`src/rtl/seven_seg_scan_ctrl.sv`:
```
// Four-digit multiplexed seven-segment scan controller.
// Cycles through digits 0..3, one slot of DIV clocks each, keeps the digit dark
// for the first BLANK clocks of every slot and applies optional leading-zero
// blanking. New display data is staged and promoted only at the frame boundary,
// so a frame never shows a mix of old and new nibbles.
module seven_seg_scan_ctrl #(
    parameter int DIV   = 50000,
    parameter int BLANK = 500
) (
    input  logic        clk,
    input  logic        rst,
    input  logic        en,
    input  logic        load,
    input  logic [15:0] value,
    input  logic [3:0]  dp_en,
    input  logic        lzb,
    output logic [3:0]  bcd,
    output logic [3:0]  digit,
    output logic        dp_n,
    output logic        frame_done
);

    localparam int                 CNT_W   = (DIV > 2) ? $clog2(DIV) : 1;
    localparam logic [CNT_W-1:0]   CNT_MAX = CNT_W'(DIV - 1);
    localparam logic [CNT_W:0]     BLANK_V = (CNT_W + 1)'(BLANK);

    logic [CNT_W-1:0] cnt_q, cnt_d;
    logic [1:0]       idx_q, idx_d;
    logic [15:0]      act_val_q, act_val_d;
    logic [3:0]       act_dp_q, act_dp_d;
    logic [15:0]      stg_val_q, stg_val_d;
    logic [3:0]       stg_dp_q, stg_dp_d;
    logic             pend_q, pend_d;
    logic [3:0]       bcd_q, bcd_d;
    logic [3:0]       digit_q, digit_d;
    logic             dp_n_q, dp_n_d;
    logic             frame_done_q, frame_done_d;

    logic             slot_end;
    logic             frame_wrap;
    logic [3:0]       blank;
    logic             lit;

    // Scan position, double-buffered display data and frame strobe.
    always_comb begin
        cnt_d        = cnt_q;
        idx_d        = idx_q;
        act_val_d    = act_val_q;
        act_dp_d     = act_dp_q;
        stg_val_d    = stg_val_q;
        stg_dp_d     = stg_dp_q;
        pend_d       = pend_q;
        frame_done_d = 1'b0;
        slot_end     = (cnt_q == CNT_MAX);
        frame_wrap   = slot_end && (idx_q == 2'd3);

        if (en) begin
            cnt_d        = slot_end ? '0 : cnt_q + 1'b1;
            idx_d        = slot_end ? idx_q + 2'd1 : idx_q;
            frame_done_d = frame_wrap;
            if (frame_wrap) begin
                // A load landing exactly on the wrap bypasses staging.
                if (load) begin
                    act_val_d = value;
                    act_dp_d  = dp_en;
                end else if (pend_q) begin
                    act_val_d = stg_val_q;
                    act_dp_d  = stg_dp_q;
                end
                pend_d = 1'b0;
            end else if (load) begin
                stg_val_d = value;
                stg_dp_d  = dp_en;
                pend_d    = 1'b1;
            end
        end else begin
            // Display is dark: no tearing possible, so write straight through.
            cnt_d  = '0;
            idx_d  = 2'd0;
            pend_d = 1'b0;
            if (load) begin
                act_val_d = value;
                act_dp_d  = dp_en;
            end else if (pend_q) begin
                act_val_d = stg_val_q;
                act_dp_d  = stg_dp_q;
            end
        end
    end

    // Digit drive derived from the current scan position and active data.
    always_comb begin
        blank[0] = 1'b0;
        blank[3] = lzb && (act_val_q[15:12] == 4'h0);
        blank[2] = blank[3] && (act_val_q[11:8] == 4'h0);
        blank[1] = blank[2] && (act_val_q[7:4] == 4'h0);

        lit     = en && ({1'b0, cnt_q} >= BLANK_V) && !blank[idx_q];
        bcd_d   = act_val_q[4*idx_q +: 4];
        digit_d = lit ? ~(4'b0001 << idx_q) : 4'b1111;
        dp_n_d  = !(lit && act_dp_q[idx_q]);
    end

    // State and registered outputs; reset overrides everything.
    always_ff @(posedge clk) begin
        if (rst) begin
            cnt_q        <= '0;
            idx_q        <= 2'd0;
            act_val_q    <= 16'h0000;
            act_dp_q     <= 4'h0;
            stg_val_q    <= 16'h0000;
            stg_dp_q     <= 4'h0;
            pend_q       <= 1'b0;
            bcd_q        <= 4'h0;
            digit_q      <= 4'b1111;
            dp_n_q       <= 1'b1;
            frame_done_q <= 1'b0;
        end else begin
            cnt_q        <= cnt_d;
            idx_q        <= idx_d;
            act_val_q    <= act_val_d;
            act_dp_q     <= act_dp_d;
            stg_val_q    <= stg_val_d;
            stg_dp_q     <= stg_dp_d;
            pend_q       <= pend_d;
            bcd_q        <= bcd_d;
            digit_q      <= digit_d;
            dp_n_q       <= dp_n_d;
            frame_done_q <= frame_done_d;
        end
    end

    assign bcd        = bcd_q;
    assign digit      = digit_q;
    assign dp_n       = dp_n_q;
    assign frame_done = frame_done_q;

endmodule

```
`config.mk`:
```
export PLATFORM = asap7
export DESIGN_NAME = seven_seg_scan_ctrl
export DESIGN_NICKNAME = d
export VERILOG_FILES = /design/src/rtl/seven_seg_scan_ctrl.sv
export SDC_FILE = /design/constraint.sdc
export NUM_CORES = 1
export LEC_CHECK = 0
export ABC_AREA = 1
export BUFFER_PORTS_ARGS = -buffer_cell BUFx4_ASAP7_75t_R
export CAP_MARGIN = 25
export CORE_MARGIN = 0.5
export CORE_UTILIZATION = 53
export CORNER = TC
export CTS_CLUSTER_SIZE = 25
export DETAILED_ROUTE_END_ITERATION = 16
export HOLD_SLACK_MARGIN = 15.0
export PLACE_DENSITY = 0.74
export SLEW_MARGIN = 25
export SYNTH_ARGS = -nofsm -noshare
export SYNTH_HDL_FRONTEND = slang
export SYNTH_SLANG_ARGS = --single-unit
export TNS_END_PERCENT = 1
```
`constraint.sdc`:
```
# times in ps, capacitances in fF
create_clock -name clk -period 640 [get_ports clk]
set_clock_uncertainty 20 [all_clocks]
set_input_delay 32 -clock clk [delete_from_list [all_inputs] [get_ports clk]]
set_output_delay 32 -clock clk [all_outputs]
set_load 2 [all_outputs]
```
`asap7_excerpts/config.mk`:
```
# Excerpt of asap7/config.mk
# A value set with ?= is a default, which the design's own settings replace.
export DONT_USE_CELLS          = *x1p*_ASAP7* *xp*_ASAP7*
export DONT_USE_CELLS          += SDF* ICG*
export MIN_ROUTING_LAYER       ?= M2
export MIN_CLK_ROUTING_LAYER   ?= M4
export MAX_ROUTING_LAYER       ?= M7
```
`asap7_excerpts/tech.lef`:
```
# Excerpt of asap7/lef/asap7_tech_1x_201209.lef
LAYER M2
  TYPE ROUTING ;
  DIRECTION HORIZONTAL ;
  WIDTH 0.018 ;
  PITCH 0.045 0.036 ;
END M2
LAYER M3
  TYPE ROUTING ;
  DIRECTION VERTICAL ;
  PITCH 0.036 ;
  WIDTH 0.018 ;
END M3
LAYER M4
  TYPE ROUTING ;
  DIRECTION HORIZONTAL ;
  PITCH 0.048 ;
  WIDTH 0.024 ;
END M4
LAYER M5
  TYPE ROUTING ;
  DIRECTION VERTICAL ;
  PITCH 0.048 ;
  WIDTH 0.024 ;
END M5
LAYER M6
  TYPE ROUTING ;
  DIRECTION HORIZONTAL ;
  PITCH 0.064 ;
  WIDTH 0.032 ;
END M6
LAYER M7
  TYPE ROUTING ;
  DIRECTION VERTICAL ;
  PITCH 0.064 ;
  WIDTH 0.032 ;
  TYPE ROUTING ;
  DIRECTION VERTICAL ;
END M7
# Excerpt of asap7/lef/asap7sc7p5t_28_R_1x_220121a.lef
SITE asap7sc7p5t
  CLASS CORE ;
  SIZE 0.054 BY 0.270 ;
END asap7sc7p5t
```
`asap7_excerpts/setRC.tcl`:
```
# Excerpt of asap7/setRC.tcl
# Resistance in kohm and capacitance in fF, per um of wire. Final timing uses extracted values instead.
set_layer_rc -layer M2 -resistance 4.62311E-02 -capacitance 1.84542E-01
set_layer_rc -layer M3 -resistance 3.63251E-02 -capacitance 1.53955E-01
set_layer_rc -layer M4 -resistance 2.03083E-02 -capacitance 1.89434E-01
set_layer_rc -layer M5 -resistance 1.93005E-02 -capacitance 1.71593E-01
set_layer_rc -layer M6 -resistance 1.18619E-02 -capacitance 1.76146E-01
set_layer_rc -layer M7 -resistance 1.25311E-02 -capacitance 1.47030E-01
set_wire_rc -signal -resistance 3.23151E-02 -capacitance 1.73323E-01
set_wire_rc -clock -resistance 5.13971E-02 -capacitance 1.44549E-01
```
`asap7_excerpts/cells.lib`:
```
/* Parts of the Liberty data used for synthesis and timing (excerpt, values as in the source). It
   holds, for a selection of cell families, the type with the most total area after synthesis of the
   first run. It also covers part of the worst setup path after layout of the first run. Some of
   that path's arcs have their delay table, with only the index points near the path's slews and
   loads. The other tables are samples, cut to their first index points. Units and nominal
   conditions, the same in each file, are given once. Everything else is left out. */
/* asap7/lib/NLDM/asap7sc7p5t_AO_RVT_TT_nldm_211120.lib.gz */
library (asap7sc7p5t_AO_RVT_TT_nldm_211120) {
  delay_model : table_lookup;
  capacitive_load_unit (1,ff);
  leakage_power_unit : "1pW";
  time_unit : "1ps";
  voltage_unit : "1V";
  nom_temperature : 25;
  nom_voltage : 0.7;
  operating_conditions (PVT_0P7V_25C) {
    process : 1;
    temperature : 25;
    voltage : 0.7;
  }
  lu_table_template (delay_template_7x7_x1) {
    variable_1 : input_net_transition;
    variable_2 : total_output_net_capacitance;
  }
  cell (AOI21x1_ASAP7_75t_R) {
    area : 0.11664;
    leakage_power () {
      value : 126.959;
    }
    pin (Y) {
      direction : output;
      function : "(!A1 * !B) + (!A2 * !B)";
      max_capacitance : 23.04;
      timing () {
        related_pin : "A2";
        timing_sense : negative_unate;
        timing_type : combinational;
        cell_rise (delay_template_7x7_x1) {
          index_1 ("5, 10, 20, 40");
          index_2 ("0.36, 0.72, 1.44");
          values ( \
            "8.81627, 10.2534, 13.0825", \
            "10.205, 11.6247, 14.4887", \
            "12.4691, 14.1163, 17.1697", \
            "15.6743, 17.6764, 21.3561" \
          );
        }
      }
    }
    pin (A1) {
      direction : input;
      capacitance : 1.11252;
      rise_capacitance : 1.09883;
      fall_capacitance : 1.11252;
    }
    pin (A2) {
      direction : input;
      capacitance : 0.963289;
      rise_capacitance : 0.963289;
      fall_capacitance : 0.962465;
    }
    pin (B) {
      direction : input;
      capacitance : 1.13437;
      rise_capacitance : 1.13437;
      fall_capacitance : 1.1324;
    }
  }
}
/* asap7/lib/NLDM/asap7sc7p5t_INVBUF_RVT_TT_nldm_220122.lib.gz */
library (asap7sc7p5t_INVBUF_RVT_TT_nldm_211120) {
  lu_table_template (delay_template_7x7_x1) {
    variable_1 : input_net_transition;
    variable_2 : total_output_net_capacitance;
  }
  cell (BUFx2_ASAP7_75t_R) {
    area : 0.0729;
    pin (Y) {
      direction : output;
      function : "A";
      max_capacitance : 92.16;
      timing () {
        related_pin : "A";
        timing_sense : positive_unate;
        timing_type : combinational;
        cell_fall (delay_template_7x7_x1) {
          index_1 ("10, 20, 40");
          index_2 ("1.44, 2.88");
          values ( \
            "20.1543, 23.2247", \
            "23.8343, 26.8191", \
            "30.2713, 33.4216" \
          );
        }
      }
    }
    pin (A) {
      direction : input;
      capacitance : 0.534279;
      rise_capacitance : 0.534279;
      fall_capacitance : 0.53423;
    }
  }
}
/* asap7/lib/NLDM/asap7sc7p5t_OA_RVT_TT_nldm_211120.lib.gz */
library (asap7sc7p5t_OA_RVT_TT_nldm_211120) {
  cell (OAI21x1_ASAP7_75t_R) {
    area : 0.11664;
    leakage_power () {
      value : 140.085;
    }
    pin (Y) {
      direction : output;
      function : "(!A1 * !A2) + (!B)";
      max_capacitance : 46.08;
    }
    pin (A1) {
      direction : input;
      capacitance : 1.1124;
      rise_capacitance : 1.1124;
      fall_capacitance : 1.09705;
    }
    pin (A2) {
      direction : input;
      capacitance : 0.952497;
      rise_capacitance : 0.952497;
      fall_capacitance : 0.952422;
    }
    pin (B) {
      direction : input;
      capacitance : 1.25069;
      rise_capacitance : 1.24855;
      fall_capacitance : 1.25069;
    }
  }
}
/* asap7/lib/NLDM/asap7sc7p5t_SEQ_RVT_TT_nldm_220123.lib */
library (asap7sc7p5t_SEQ_RVT_TT_nldm_220123) {
  lu_table_template (delay_template_7x7) {
    variable_1 : input_net_transition;
    variable_2 : total_output_net_capacitance;
  }
  power_lut_template (passive_power_template_7x1) {
    variable_1 : input_transition_time;
  }
  cell (DFFHQNx1_ASAP7_75t_R) {
    area : 0.2916;
    leakage_power () {
      value : 229.737;
    }
    pin (QN) {
      direction : output;
      function : "IQN";
      max_capacitance : 46.08;
      timing () {
        related_pin : "CLK";
        timing_sense : non_unate;
        timing_type : rising_edge;
        cell_fall (delay_template_7x7) {
          index_1 ("20, 40");
          index_2 ("5.76, 11.52");
          values ( \
            "76.3841, 97.0178", \
            "82.014, 102.663" \
          );
        }
      }
    }
    pin (CLK) {
      direction : input;
      capacitance : 0.474736;
      rise_capacitance : 0.474467;
      fall_capacitance : 0.474736;
      internal_power () {
        when : "(!D * !QN)";
        fall_power (passive_power_template_7x1) {
          index_1 ("5, 10, 20");
          values ( \
            "0.573837, 0.570405, 0.564506" \
          );
        }
      }
    }
    pin (D) {
      direction : input;
      capacitance : 0.558822;
      rise_capacitance : 0.558822;
      fall_capacitance : 0.555706;
    }
    ff (IQN,IQNN) {
      clocked_on : "CLK";
      next_state : "!D";
    }
  }
}
/* asap7/lib/NLDM/asap7sc7p5t_SIMPLE_RVT_TT_nldm_211120.lib.gz */
library (asap7sc7p5t_SIMPLE_RVT_TT_nldm_211120) {
  lu_table_template (delay_template_7x7_x1) {
    variable_1 : input_net_transition;
    variable_2 : total_output_net_capacitance;
  }
  cell (NAND2x2_ASAP7_75t_R) {
    area : 0.1458;
    pin (Y) {
      direction : output;
      function : "(!A) + (!B)";
      max_capacitance : 92.16;
      timing () {
        related_pin : "A";
        timing_sense : negative_unate;
        timing_type : combinational;
        cell_rise (delay_template_7x7_x1) {
          index_1 ("10, 20, 40, 80, 160");
          index_2 ("1.44, 2.88, 5.76, 11.52");
          values ( \
            "12.0015, 14.9962, 20.89, 32.3737", \
            "15.6461, 18.69, 24.5359, 36.0475", \
            "21.1904, 25.2834, 32.0861, 43.7188", \
            "28.903, 34.6813, 43.8463, 58.3173", \
            "40.2223, 47.9293, 60.3941, 80.5302" \
          );
        }
      }
    }
    pin (A) {
      direction : input;
      capacitance : 1.92205;
      rise_capacitance : 1.92205;
      fall_capacitance : 1.84754;
    }
    pin (B) {
      direction : input;
      capacitance : 2.03952;
      rise_capacitance : 2.03814;
      fall_capacitance : 2.03952;
    }
  }
  cell (NAND3x1_ASAP7_75t_R) {
    area : 0.16038;
    pin (Y) {
      direction : output;
      function : "(!A) + (!B) + (!C)";
      max_capacitance : 46.08;
      timing () {
        related_pin : "A";
        timing_sense : negative_unate;
        timing_type : combinational;
        cell_fall (delay_template_7x7_x1) {
          index_1 ("160, 320");
          index_2 ("0.72, 1.44");
          values ( \
            "18.0576, 25.0637", \
            "19.0048, 28.351" \
          );
        }
      }
    }
    pin (A) {
      direction : input;
      capacitance : 1.29358;
      rise_capacitance : 1.29249;
      fall_capacitance : 1.29358;
    }
    pin (B) {
      direction : input;
      capacitance : 1.26033;
      rise_capacitance : 1.26033;
      fall_capacitance : 1.20717;
    }
    pin (C) {
      direction : input;
      capacitance : 1.208;
      rise_capacitance : 1.208;
      fall_capacitance : 1.14982;
    }
  }
  cell (NOR2x2_ASAP7_75t_R) {
    area : 0.1458;
    pin (Y) {
      direction : output;
      function : "(!A * !B)";
      max_capacitance : 92.16;
      timing () {
        related_pin : "A";
        timing_sense : negative_unate;
        timing_type : combinational;
        cell_fall (delay_template_7x7_x1) {
          index_1 ("10, 20");
          index_2 ("1.44, 2.88");
          values ( \
            "10.4477, 12.9059", \
            "13.5865, 16.426" \
          );
        }
      }
      timing () {
        related_pin : "B";
        timing_sense : negative_unate;
        timing_type : combinational;
        cell_fall (delay_template_7x7_x1) {
          index_1 ("20, 40");
          index_2 ("1.44, 2.88");
          values ( \
            "11.8038, 14.945", \
            "15.4181, 19.7415" \
          );
        }
      }
    }
    pin (A) {
      direction : input;
      capacitance : 1.93079;
      rise_capacitance : 1.86264;
      fall_capacitance : 1.93079;
    }
    pin (B) {
      direction : input;
      capacitance : 2.05083;
      rise_capacitance : 2.05083;
      fall_capacitance : 2.04352;
    }
  }
}
```
### Yosys cells after proc, flatten, opt, wreduce, memory -nomap -nowiden

Index checks and enable logic that the tools add are counted.

| word-level totals | value |
|---|---|
| flip-flop bits (word level) | 69 |
| output and inout port bits | 10 |

| cells by class | value |
|---|---|
| $add $sub $neg | 2 |
| $lt $le $gt $ge | 2 |
| equal/unequal tests | 3 |
| shift operators | 2 |
| multiplexer cells | 12 |
| bitwise operators | 4 |
| reduce and logical (&&, ||, !) cells | 17 |

Operators by type and width:

| operator | count |
|---|---|
| 2-to-1 mux 16 bit | 4 |
| adder 16 x 1 -> 16 bit, second input constant | 1 |
| == test 16 bit, second input constant | 1 |
| >= comparator 16 x 9 -> 1 bit, second input constant | 1 |
| 2-to-1 mux 4 bit | 4 |
| variable part select 16 x 5 -> 4 bit | 1 |
| zero test 4 bit | 3 |
| logical AND 1 bit | 7 |
| OR reduction 3 bit | 2 |
| binary-select mux 1 bit (select 2 bit) | 2 |
| NOT 4 bit | 1 |
| OR reduction 2 bit | 2 |
| left shift 1 x 2 -> 4 bit, first input constant | 1 |
| less-than comparator 2 x 3 -> 1 bit, second input constant | 1 |
| NOT 1 bit | 3 |
| AND reduction 3 bit | 1 |
| adder 2 x 1 -> 2 bit, second input constant | 1 |
| == test 2 bit, second input constant | 1 |
| zero test 1 bit | 2 |
| 2-to-1 mux 1 bit | 2 |
| inequality test 2 x 1 -> 1 bit, second input constant | 1 |

### Depth between registers and ports, before layout

Gate-level depths: netlist of the first run.

| depth | value |
|---|---|
| depth after elaboration | 10 |
| gate-level depth with buffers | 10 |
| gate-level depth less buffers | 9 |

### Least setup slack after synthesis of the first run

No wires, ideal clock.

| timing path | value |
|---|---|
| kind | reg-to-reg |
| from | reg cnt_q[2] |
| to | reg stg_val_q[10] |
| arrival | 230.0 ps |
| required time | 598.5 ps |
| path slack | 368.5 ps |
| stages on the path, launching flop included | 9 |
| path buffers | 1 |
| clock period less this slack | 271.5 ps |
| path through | DFFHQNx1 > NOR2x2 > AND2x4 > NAND2x2 > NOR2x2 > AOI21x1 > BUFx6f > NAND3x1 > AOI21x1 |

| on the way | value |
|---|---|
| longest elaborated chain between the ends | 4 |

RTL lines:

| element | RTL line | source |
|---|---|---|
| start, declared | 27 | `logic [CNT_W-1:0] cnt_q, cnt_d;` |
| start signal, assigned | 119 | `cnt_q <= cnt_d;` |
| == test 16 bit | 54 | `slot_end = (cnt_q == CNT_MAX);` |
| logical AND 1 bit | 55 | `frame_wrap = slot_end && (idx_q == 2'd3);` |
| NOT 1 bit (no source line) | -- |  |
| AND reduction 3 bit (no source line) | -- |  |
| end signal, assigned | 123 | `stg_val_q <= stg_val_d;` |
| end, declared | 31 | `logic [15:0] stg_val_q, stg_val_d;` |

Every way passes these cells.
A chain may end at the register's enable or synchronous reset.

### Worst setup path after layout of the first run

| timing path | value |
|---|---|
| from | reg cnt_q[12] |
| to | reg stg_dp_q[0] |

| on the way | value |
|---|---|
| longest elaborated chain between the ends | 4 |

RTL lines:

| element | RTL line | source |
|---|---|---|
| == test 16 bit | 54 |  |
| logical AND 1 bit | 55 |  |
| NOT 1 bit (no source line) | -- |  |
| AND reduction 3 bit (no source line) | -- |  |
| end signal, assigned | 124 | `stg_dp_q <= stg_dp_d;` |
| end, declared | 32 | `logic [3:0] stg_dp_q, stg_dp_d;` |

Every way passes these cells.

### Use of the excerpt's cells after synthesis of the first run

Instances and area:

| library cell | count | total area (um^2) |
|---|---|---|
| DFFHQNx1 | 69 | 20.120 |
| AOI21x1 | 46 | 5.365 |
| OAI21x1 | 44 | 5.132 |
| NAND3x1 | 28 | 4.491 |
| BUFx2 | 13 | 0.948 |
| NAND2x2 | 6 | 0.875 |
| NOR2x2 | 5 | 0.729 |
| other types (19) | 242 | 19.173 |
| all cells | 453 | 56.833 |

### Slew, load and delay along the final worst setup path of the first run

Loads are pin plus wire capacitance. Wire resistance can move a delay away from a plain table lookup.

| launch | value |
|---|---|
| kind | reg-to-reg |
| launch clock arrival | 63.1 ps |

Arcs:

| library cell | arc | edge in and out | wire delay to the input (ps) | input slew (ps) | load (fF) | arc delay (ps) |
|---|---|---|---|---|---|---|
| DFFHQNx1 | CLK to QN | rise to fall | 0.0 | 36.2 | 6.60 | 83.7 |
| NAND2x2 | A to Y | fall to rise | 0.6 | 60.4 | 3.48 | 31.6 |
| NOR2x2 | B to Y | rise to fall | 0.5 | 33.5 | 2.58 | 17.3 |
| NAND2x2 | A to Y | fall to rise | 0.2 | 17.8 | 1.90 | 15.8 |
| NOR2x2 | A to Y | rise to fall | 0.1 | 16.6 | 2.36 | 14.2 |
| AOI21x1 | A2 to Y | fall to rise | 0.3 | 14.9 | 0.75 | 13.0 |
| BUFx3 | A to Y | rise to rise | 0.1 | 23.4 | 51.58 | 76.2 |
| NAND3x1 | A to Y | rise to fall | 21.5 | 183.2 | 1.03 | 21.3 |
| BUFx2 | A to Y | fall to fall | 0.1 | 35.6 | 1.19 | 28.3 |
| AOI21x1 | A2 to Y | fall to rise | 0.2 | 9.6 | 0.59 | 11.0 |
| BUFx2 | A to Y | rise to rise | 0.0 | 37.5 | 0.85 | 25.5 |

| at the end point | value |
|---|---|
| arrival | 424.6 ps |
| required time | 674.7 ps |
| path slack | 250.1 ps |

==> reports/results.ini, run 1 <==
[floorplan]
start_util = 0.537
die_y_um = 11.4
die_w_um = 11.4
num_io_pins = 35
die_area_um2 = 129
core_region_area_um2 = 106
fp-row-count = 38

[placement]
dpl.cell_count = 539
gp_congestion = 0.547
io_buffers = 34
dp.final_hpwl_um = 615
place_area_um2 = 60.3

[global_routing]
grtUsagem4 = 0.0205
top_usage_layer = M3
grt_pass1_vias = 3905
gr-total-overflow = 0
grt_max_degree = 62
grt_pass1_wl_mm = 1.62
grt_usage = 0.0988
grtUsagem3 = 0.221
m2_usage = 0.211

[critical_path]
arrival_ps = 425
critPathRequiredTime_ps = 675
cpPeakStageDelay_ps = 84
critPathBufInv = 3
critPathKind = reg -> reg
crit_path_cell_trace = NAND2x2 -> NOR2x2 -> NAND2x2 -> NOR2x2 -> AOI21x1 -> BUFx3 -> NAND3x1 -> BUFx2 -> AOI21x1 -> BUFx2
start_kind = flop
crit_path_end_kind = flop
crit_fanout = 40
crit_family = buffers and inverters
cp_slowest_cell = DFFHQNx1

[sta]
max_freq_mhz = 2560
slew_headroom = 0.395
hold_viol_final = 0
maxSlewViolCount = 0
min_period_over_period = 0.609
fin_crit_ps = 390
fin_setup_tns_ps = 0
grt_setup_unrepaired = no
tightest_slew_ps = 194
finalSetupViolations = 0

[clock_tree]
clockRootBuffer = BUFx2
numCtsBuffers = 9
cts_setup_buffers = 0
cts.sinks = 69
hold_buffers = 84
clock_latency_ps = 65
clkTransAtPathRegs_ps = 37
h-tree-depth = 3
clockBufferDepth = 2
cts_tree = built
cts_resized = 0

[pwr]
p_total_mw = 0.301
p_leak_nw = 62.0
powerDensity_nw_per_um2 = 4330
ir_worst_vdd_v = 0.00180

[drt]
wire_per_inst_um = 1.47
first_iter_violations = 49
wl_um = 947
ant_nets = 0
dr.pass1.iters = 2
drt-vias-per-instance = 6.28
drc_errors = 0
vias = 4045

[layout]
multiInputGateArea_um2 = 30.8
fin_cells = 644
post-route-util = 0.657
drive_above_1_share = 0.308
regArea_um2 = 20.1
final_nets = 588
antennaDiodeCount = 0
stdcell_area_um2 = 69.5
area_growth_pct = 22.3
fillers = 537

[logic_synthesis]
netlist_instances = 453
syn-num-nets = 478
synth_cell_types = 26
synth_area_um2 = 56.8
synth_most_common_cell = INVx1
async_flop_share = 0
syn-mean-instance-area_um2 = 0.125
ys_ff_latch = 69
netlist.area_leader.share = 0.354
synth_flop_cell = DFFHQNx1
yosysWarningCount = 1
ys_seq_area_frac = 0.354
yosys-top-cells-count = INVx1 (71), DFFHQNx1 (69), AOI21x1 (46), OAI21x1 (44), NAND2x1 (39)
yosysTopAreaCell = DFFHQNx1
synth.area.top_cells = DFFHQNx1 (35%), AOI21x1 (9.4%), OAI21x1 (9.0%)

[run_status]
outcome = completed

[run]
drv_cap = 0

[hold_path]
hold_class = in -> reg

-- worst paths after layout --
path                      from  cells past startpoint           end  slack (ps)
setup / recovery     cnt_q[12]                     10   stg_dp_q[0]         250
hold / removal             rst                      3   act_dp_q[2]          17
setup reg to reg     cnt_q[12]                     10   stg_dp_q[0]         250
hold reg to reg   act_val_q[2]                      3  act_val_q[2]          42
-- cell type report --
cell class / instances / share of cell area
clock buffers: 15 / 0.0359
clock inverters: 1 / 0.00105
inverters: 73 / 0.0464
multi-input cells: 283 / 0.443
flip-flops and latches: 69 / 0.289
well taps: 76 / 0.0319
repair buffers: 127 / 0.152
-- layer usage --
metal  part of all wire  vias to the layer above  wire length (um)
M7                    0                        -                 0
M6                    0                        0                 0
M5                0.019                        0                18
M4                0.055                       25                52
M3                 0.55                      153               517
M2                 0.38                     2187               359
M1                    -                     1680                 -
-- worst reg2reg max path, delay by kind of cell (launching register included) --
| kind | cells | stage delay [ps] |
|---|---|---|
| buffers and inverters | 3 | 130 |
| and+or+nand+nor | 5 | 123 |
| DFF | 1 | 84 |
| AOI/OAI and AO/OA | 2 | 24 |
-- power breakdown --
group          internal (mW)  switching (mW)
sequential             0.131         0.00213
combinational         0.0191          0.0239
clock                 0.0768          0.0479
-- cell usage in the layout, fill, tap and decap left out, types with 3 or more instances in the layout --
| cell | n |
|---|---|
| BUFx24 | 3 |
| BUFx6f | 4 |
| AO21x1 | 27 |
| AND2x2 | 10 |
| NAND3x1 | 28 |
| AOI21x1 | 46 |
| AND3x1 | 20 |
| BUFx2 | 96 |
| OA21x2 | 5 |
| NOR2x1 | 35 |
| NAND2x1 | 39 |
| DFFHQNx1 | 69 |
| NOR2x2 | 5 |
| INVx1 | 71 |
| AO22x1 | 9 |
| NAND2x2 | 6 |
| BUFx4 | 34 |
| OAI21x1 | 44 |
-- stage by stage --
step,hold slack [ps],worst slack [ps]
final,16.8,250
after global routing,17.8,236
after CTS,15.2,261
after detailed placement,43.7,245
after global placement,42.7,223
after floorplan,23.5,369
-- kinds of logic (layout without fill, tap and decap cells) --
kind of cell	after synthesis	after routing	share of synthesized area
flops	69	69	0.354
xor+xnor	1	1	0.00282
compound gates	133	133	0.261
simple gates	149	149	0.278
buf+inv	101	216	0.104
-- registers in the layout, indices dropped and copies added, names as in the netlist --
| signal | cells |
|---|---|
| idx_q | 2 |
| cnt_q | 16 |
| bcd | 4 |
| pend_q | 1 |
| dp_n | 1 |
| digit | 4 |
| stg_val_q | 16 |
| act_dp_q | 4 |
| frame_done | 1 |
| stg_dp_q | 4 |
| act_val_q | 16 |
Power figures use the tool's default switching activity.
==> run 2, diff against run 1 <==
--- a/config.mk
+++ b/config.mk
@@ -14,7 +14,7 @@
 export CTS_CLUSTER_SIZE = 25
 export DETAILED_ROUTE_END_ITERATION = 16
 export HOLD_SLACK_MARGIN = 15.0
-export PLACE_DENSITY = 0.74
+export PLACE_DENSITY = 0.76
 export SLEW_MARGIN = 25
 export SYNTH_ARGS = -nofsm -noshare
 export SYNTH_HDL_FRONTEND = slang
==> constraint.sdc (replaced) <==
# times in ps, capacitances in fF
create_clock -name clk -period 345 [get_ports clk]
set_clock_uncertainty 20 [all_clocks]
set_input_delay 17.25 -clock clk [delete_from_list [all_inputs] [get_ports clk]]
set_output_delay 17.25 -clock clk [all_outputs]
set_load 2 [all_outputs]
==> run 2 against run 1 <==
Compared with the run above:
- non-clock buffer count rose by 19
- wire length rose by 0.74%
- worst hold slack improved by 1.8 ps
- die area did not move
- worst setup slack got worse by 230 ps
- via count fell by 0.32%
- flip-flop and latch count did not move
- clock-buffer cell count did not move
- global-route usage barely moved
- clock power rose by 40%
- sequential share of layout area fell by 0.29 points
- largest cell class unchanged
==> reports/results.ini, run 2 (synthesis results as in run 1) <==
[run_status]
outcome = completed

[pwr]
ir_worst_vdd_v = 0.00345  ; +92%
powerDensity_nw_per_um2 = 7180  ; +66%
p_total_mw = 0.505  ; +68%
p_leak_nw = 62.5  ; +0.72%

[layout]
final_nets = 607  ; +3.2%
top_regs = act_val_q (16), cnt_q (16), stg_val_q (16)
final_cell_mix = BUFx2 (111), INVx1 (71), DFFHQNx1 (68)
fillers = 502  ; -6.5%
area_growth_pct = 23.7
final_common_cell = BUFx2
antennaDiodeCount = 0  ; unchanged
drive_above_1_share = 0.334  ; +0.0258
post-route-util = 0.664  ; +0.00716

[drt]
vias = 4032  ; -0.32%
dr.pass1.iters = 2  ; unchanged
drc_errors = 0  ; unchanged
first_iter_violations = 83  ; +69%
ant_nets = 0  ; unchanged
wl_um = 954  ; +0.74%
drt-vias-per-instance = 6.08  ; -3.2%
wire_per_inst_um = 1.44  ; -2.1%

[global_routing]
grt_max_degree = 61  ; -1.6%
grt_pass1_vias = 3945  ; +1.0%
grt_usage = 0.0992  ; +0.000387
grt_pass1_wl_mm = 1.64  ; +0.92%
gr-total-overflow = 0  ; unchanged

[clock_tree]
cts.sinks = 69  ; unchanged
clockBufferDepth = 2  ; unchanged
clock_latency_ps = 65  ; about the same
clockRootBuffer = BUFx2
numCtsBuffers = 9  ; unchanged
h-tree-depth = 3  ; unchanged
cts_tree = built
clkTransAtPathRegs_ps = 34  ; -2 ps

[critical_path]
critPathRequiredTime_ps = 379  ; -296 ps
cpPeakStageDelay_ps = 69  ; -14 ps
crit_path_end_kind = flop
rrSetupSlack_ps = 19  ; -232 ps
arrival_ps = 360  ; -64 ps
crit_path_cell_trace = NOR2x1 -> AND2x2 -> NAND2x2 -> NOR2x2 -> AOI21x1 -> BUFx10 -> NAND3x1 -> BUFx2 -> AOI21x1 -> BUFx2
crit_fanout = 40  ; unchanged
critPathKind = reg -> reg
ff2ff_path_depth = 10  ; unchanged
cp_slowest_cell = DFFHQNx1
start_kind = flop

[sta]
maxSlewViolCount = 0  ; unchanged
slew_headroom = 0.571  ; +0.176
min_period_over_period = 0.946  ; +0.337
max_freq_mhz = 3060  ; +19%
tightest_slew_ps = 137  ; -56.3 ps
fin_setup_tns_ps = 0  ; unchanged
hold_viol_final = 0  ; unchanged
finalSetupViolations = 0  ; unchanged
grt_setup_unrepaired = no
fin_crit_ps = 326  ; -63.4 ps

[hold_path]
hold_class = in -> reg
min_path_cells = 6  ; +3

[floorplan]
start_util = 0.537  ; unchanged
die_area_um2 = 129  ; unchanged
fp-row-count = 38  ; unchanged
die_y_um = 11.4  ; unchanged
core_region_area_um2 = 106  ; unchanged
num_io_pins = 35  ; unchanged
die_w_um = 11.4  ; unchanged

[placement]
io_buffers = 34  ; unchanged
gp_congestion = 0.548  ; +0.29%
dp.final_hpwl_um = 624  ; +1.4%

[run]
drv_cap = 0  ; unchanged

run 2: cell count changes in the layout (fill, tap and decap cells not counted):
cell / delta
NOR2x2: +1
DFFHQNx1: -1
BUFx2: +15
BUFx3: +8
BUFx6f: -3
BUFx24: -2
NOR2x1: -1
BUFx10: +1
DFFHQNx2: +1
run 2: final cells by class:
type	instances	area (um2)	area share
clock buffers	15	1.76	0.0251
clock inverters	1	0.0729	0.00104
inverters	73	3.22	0.0459
multi-input cells	283	30.9	0.439
flip-flops and latches	69	20.1	0.287
well taps	76	2.22	0.0315
repair buffers	146	12.0	0.171
run 2: repair_timing:
action / in CTS / in global routing
endpoints found under the setup margin: 0 / 18
setup buffers: 0 / 4
hold buffers: 91 / 9
hold endpoints to repair: 55 / 12
resized for setup: 0 / 4
run 2: metrics by stage:
stage	worst slack (ps)	cell area (um2)	hold WS (ps)	instances
finish	18.5	70.3	18.6	663
global route	6.94	70.3	15.1	663
CTS	5.86	69.1	15.1	650
detailed placement	44.3	60.7	33.1	543
global placement	47.3	60.7	33.4	543
floorplan	73.5	56.8	8.71	453
run 2: final timing paths:
path                              startpoint      endpoint
worst max-delay path                cnt_q[8]  stg_val_q[8]
worst min-delay path                dp_en[0]   act_dp_q[0]
worst max register to register      cnt_q[8]  stg_val_q[8]
worst min register to register  act_val_q[2]  act_val_q[2]
run 2: critical path, delay by kind of cell (launching register included):
kind | cells | cell delay [ps]
compound gates | 2 | 26
buf+inv | 3 | 89
flops | 1 | 69
simple gates | 5 | 100
run 2: power by group:
part           leakage, nW  internal, mW  switching, mW  total [mW]
registers             15.3         0.243        0.00383       0.247
logic                 44.9        0.0373         0.0450      0.0824
clock network         2.29        0.0908         0.0842       0.175
total                 62.5         0.372          0.133       0.505
run 2: metal layers:
| metal | track usage | wire length, um |
|---|---|---|
| M3 | 0.218 | 511 |
| M5 | 0.0205 | 15 |
| M4 | 0.0282 | 58 |
| M6 | 0 | 0 |
| M2 | 0.213 | 368 |
| M7 | 0 | 0 |
==> run 3, diff against run 2 <==
--- a/config.mk
+++ b/config.mk
@@ -6,15 +6,15 @@
 export NUM_CORES = 1
 export LEC_CHECK = 0
 export ABC_AREA = 1
-export BUFFER_PORTS_ARGS = -buffer_cell BUFx4_ASAP7_75t_R
 export CAP_MARGIN = 25
 export CORE_MARGIN = 0.5
 export CORE_UTILIZATION = 53
 export CORNER = TC
 export CTS_CLUSTER_SIZE = 25
 export DETAILED_ROUTE_END_ITERATION = 16
+export DONT_BUFFER_PORTS = 1
 export HOLD_SLACK_MARGIN = 15.0
-export PLACE_DENSITY = 0.76
+export PLACE_DENSITY = 0.73
 export SLEW_MARGIN = 25
 export SYNTH_ARGS = -nofsm -noshare
 export SYNTH_HDL_FRONTEND = slang
==> run 3 against run 2 <==
Compared with the run above:
- power down 8.9%
- sequential power about the same
- largest power group unchanged
- critical path type unchanged
- wire length up 5.3%
- non-clock buffer count up 25
- worst setup slack worse by 14 ps
- first-iteration DRC count down 12%
- largest cell class unchanged
==> reports/results.ini, run 3 (synthesis results as in run 1) <==
[layout]
top_regs = act_val_q (16), cnt_q (16), stg_val_q (16)
drive_above_1_share = 0.357  ; +0.0235
post-route-util = 0.668  ; +0.00372
final_common_cell = BUFx2
fin_cells = 686  ; +3.5%
final_nets = 632  ; +4.1%
area_growth_pct = 24.3
final_cell_mix = BUFx2 (168), INVx1 (71), DFFHQNx1 (68)
antennaDiodeCount = 0  ; unchanged

[critical_path]
critPathKind = reg -> reg
cp_slowest_cell = DFFHQNx1
start_kind = flop
crit_fanout = 40  ; unchanged
cpPeakStageDelay_ps = 76  ; +6 ps
crit_path_cell_trace = NOR2x2 -> AND2x4 -> NAND2x2 -> NOR2x2 -> AOI21x1 -> BUFx8 -> NAND3x1 -> BUFx2 -> AOI21x1 -> BUFx2
crit_family = simple AND/OR/NAND/NOR gates
crit_path_end_kind = flop
arrival_ps = 373  ; +13 ps
critPathBufInv = 3  ; unchanged
critPathRequiredTime_ps = 378  ; about the same

[clock_tree]
h-tree-depth = 3  ; unchanged
numCtsBuffers = 9  ; unchanged
cts.sinks = 69  ; unchanged
clockRootBuffer = BUFx2
cts_tree = built
clock_latency_ps = 64  ; about the same
clockBufferDepth = 2  ; unchanged
clkTransAtPathRegs_ps = 34  ; about the same

[global_routing]
grtUsagem4 = 0.0355  ; +0.00736
grtUsagem3 = 0.196  ; -0.0226
gr-total-overflow = 0  ; unchanged
m2_usage = 0.211  ; -0.00164
grt_pass1_wl_mm = 1.57  ; -4.0%
grt_max_degree = 62  ; +1.6%
top_usage_layer = M2
grt_pass1_vias = 3761  ; -4.7%
grt_usage = 0.0952  ; -0.00401

[pwr]
switching_share = 0.283  ; +0.0191
powerDensity_nw_per_um2 = 6500  ; -9.4%
p_clk_frac = 0.271  ; -0.076
p_total_mw = 0.460  ; -8.9%
combPwrFrac = 0.190  ; +0.027
p_sw_mw = 0.130  ; -2.3%
internal_power_mw = 0.330  ; -11%
p_leak_nw = 61.7  ; -1.3%
ir_worst_vdd_v = 0.00348  ; +0.93%
share_seq_of_total_power = 0.539  ; +0.049

[sta]
fin_setup_tns_ps = 0  ; unchanged
slew_headroom = 0.690  ; +0.119
hold_viol_final = 0  ; unchanged
worst_slack_ps = 4.78  ; -13.8 ps
max_freq_mhz = 2940  ; -4.0%
min_period_over_period = 0.986  ; +0.0399
finalSetupViolations = 0  ; unchanged
tightest_slew_ps = 99.1  ; -38.2 ps
fin_crit_ps = 340  ; +13.8 ps
maxSlewViolCount = 0  ; unchanged

[drt]
wl_mm = 1.01  ; +5.3%
vias = 4197  ; +4.1%
drc_errors = 0  ; unchanged
wire_per_inst_um = 1.47  ; +1.8%
dr.pass1.iters = 3  ; +1
ant_nets = 0  ; unchanged
routed-wl-m4_um = 75  ; +29%
drt-vias-per-instance = 6.12  ; +0.60%
wl_m3_um = 527  ; +3.1%
wl_m2_um = 387  ; +5.2%
first_iter_violations = 73  ; -12%

[placement]
dp.final_hpwl_um = 621  ; -0.45%
post-place-ws_ps = 43.6  ; -0.697 ps
gp_congestion = 0.512  ; -6.6%
io_buffers = 0  ; -100%
dpl.cell_count = 509  ; -6.3%

[floorplan]
fp-row-count = 38  ; unchanged
start_util = 0.537  ; unchanged
core_region_area_um2 = 106  ; unchanged
die_w_um = 11.4  ; unchanged
die_y_um = 11.4  ; unchanged
die_area_um2 = 129  ; unchanged
num_io_pins = 35  ; unchanged

[run_status]
outcome = completed

[hold_path]
hold_class = in -> reg

[run]
drv_cap = 0  ; unchanged

[run 3: changes by cell type in the layout (fill, tap and decap cells not counted), sizes merged]
cell,delta
BUF,+23
[run 3: cell type report]
cell class	count	area, um2
Clock buffer	13	1.08
Clock inverter	1	0.0729
Fill cell	532	35.2
Inverter	73	3.22
Multi-Input combinational cell	283	30.8
Sequential cell	69	20.1
Tap cell	76	2.22
Timing Repair Buffer	171	13.1
[run 3: path summary, 6_finish.rpt]
kind          startpoint             to  slack (ps)  cells past startpoint
min             value[6]   act_val_q[6]          22                      7
min reg2reg  act_dp_q[1]    act_dp_q[1]          42                      3
max reg2reg     cnt_q[2]  stg_val_q[13]           5                     10
max             cnt_q[2]  stg_val_q[13]           5                     10
[run 3: power groups by stage]
stage               sequential (mW)  clock [mW]  combinational [mW]
floorplan                     0.258           0              0.0534
global placement              0.258           0              0.0455
detailed placement            0.258           0              0.0458
CTS                           0.247       0.125              0.0762
global route                  0.248       0.132              0.0912
finish                        0.248       0.124              0.0875
[run 3: per-stage QoR]
stage                     hold WS [ps]  cell area, um2
after floorplan                   8.71            56.8
after global placement          -0.588            57.3
after detailed placement         0.930            57.3
after CTS                        -43.1            66.4
after global routing              17.2            70.7
final                             21.6            70.7
[run 3: timing repair]
action	CTS	global route
setup buffers	0	2
hold buffers	105	56
setup endpoints to repair	0	6
hold endpoints to repair	60	46
[run 3: tightest hold or removal path: cells and delay by family]
kind / cells / cell delay, ps
AOI/OAI and AO/OA: 2 / 27
and+or+nand+nor: 1 / 10
buffers and inverters: 4 / 69
[run 3: per-layer routing]
metal  vias to the layer above  part of all wire
M4                          21             0.075
M6                           0                 0
M7                           -                 0
M1                        1766                 -
M3                         156              0.52
M5                           0             0.015
M2                        2254              0.39
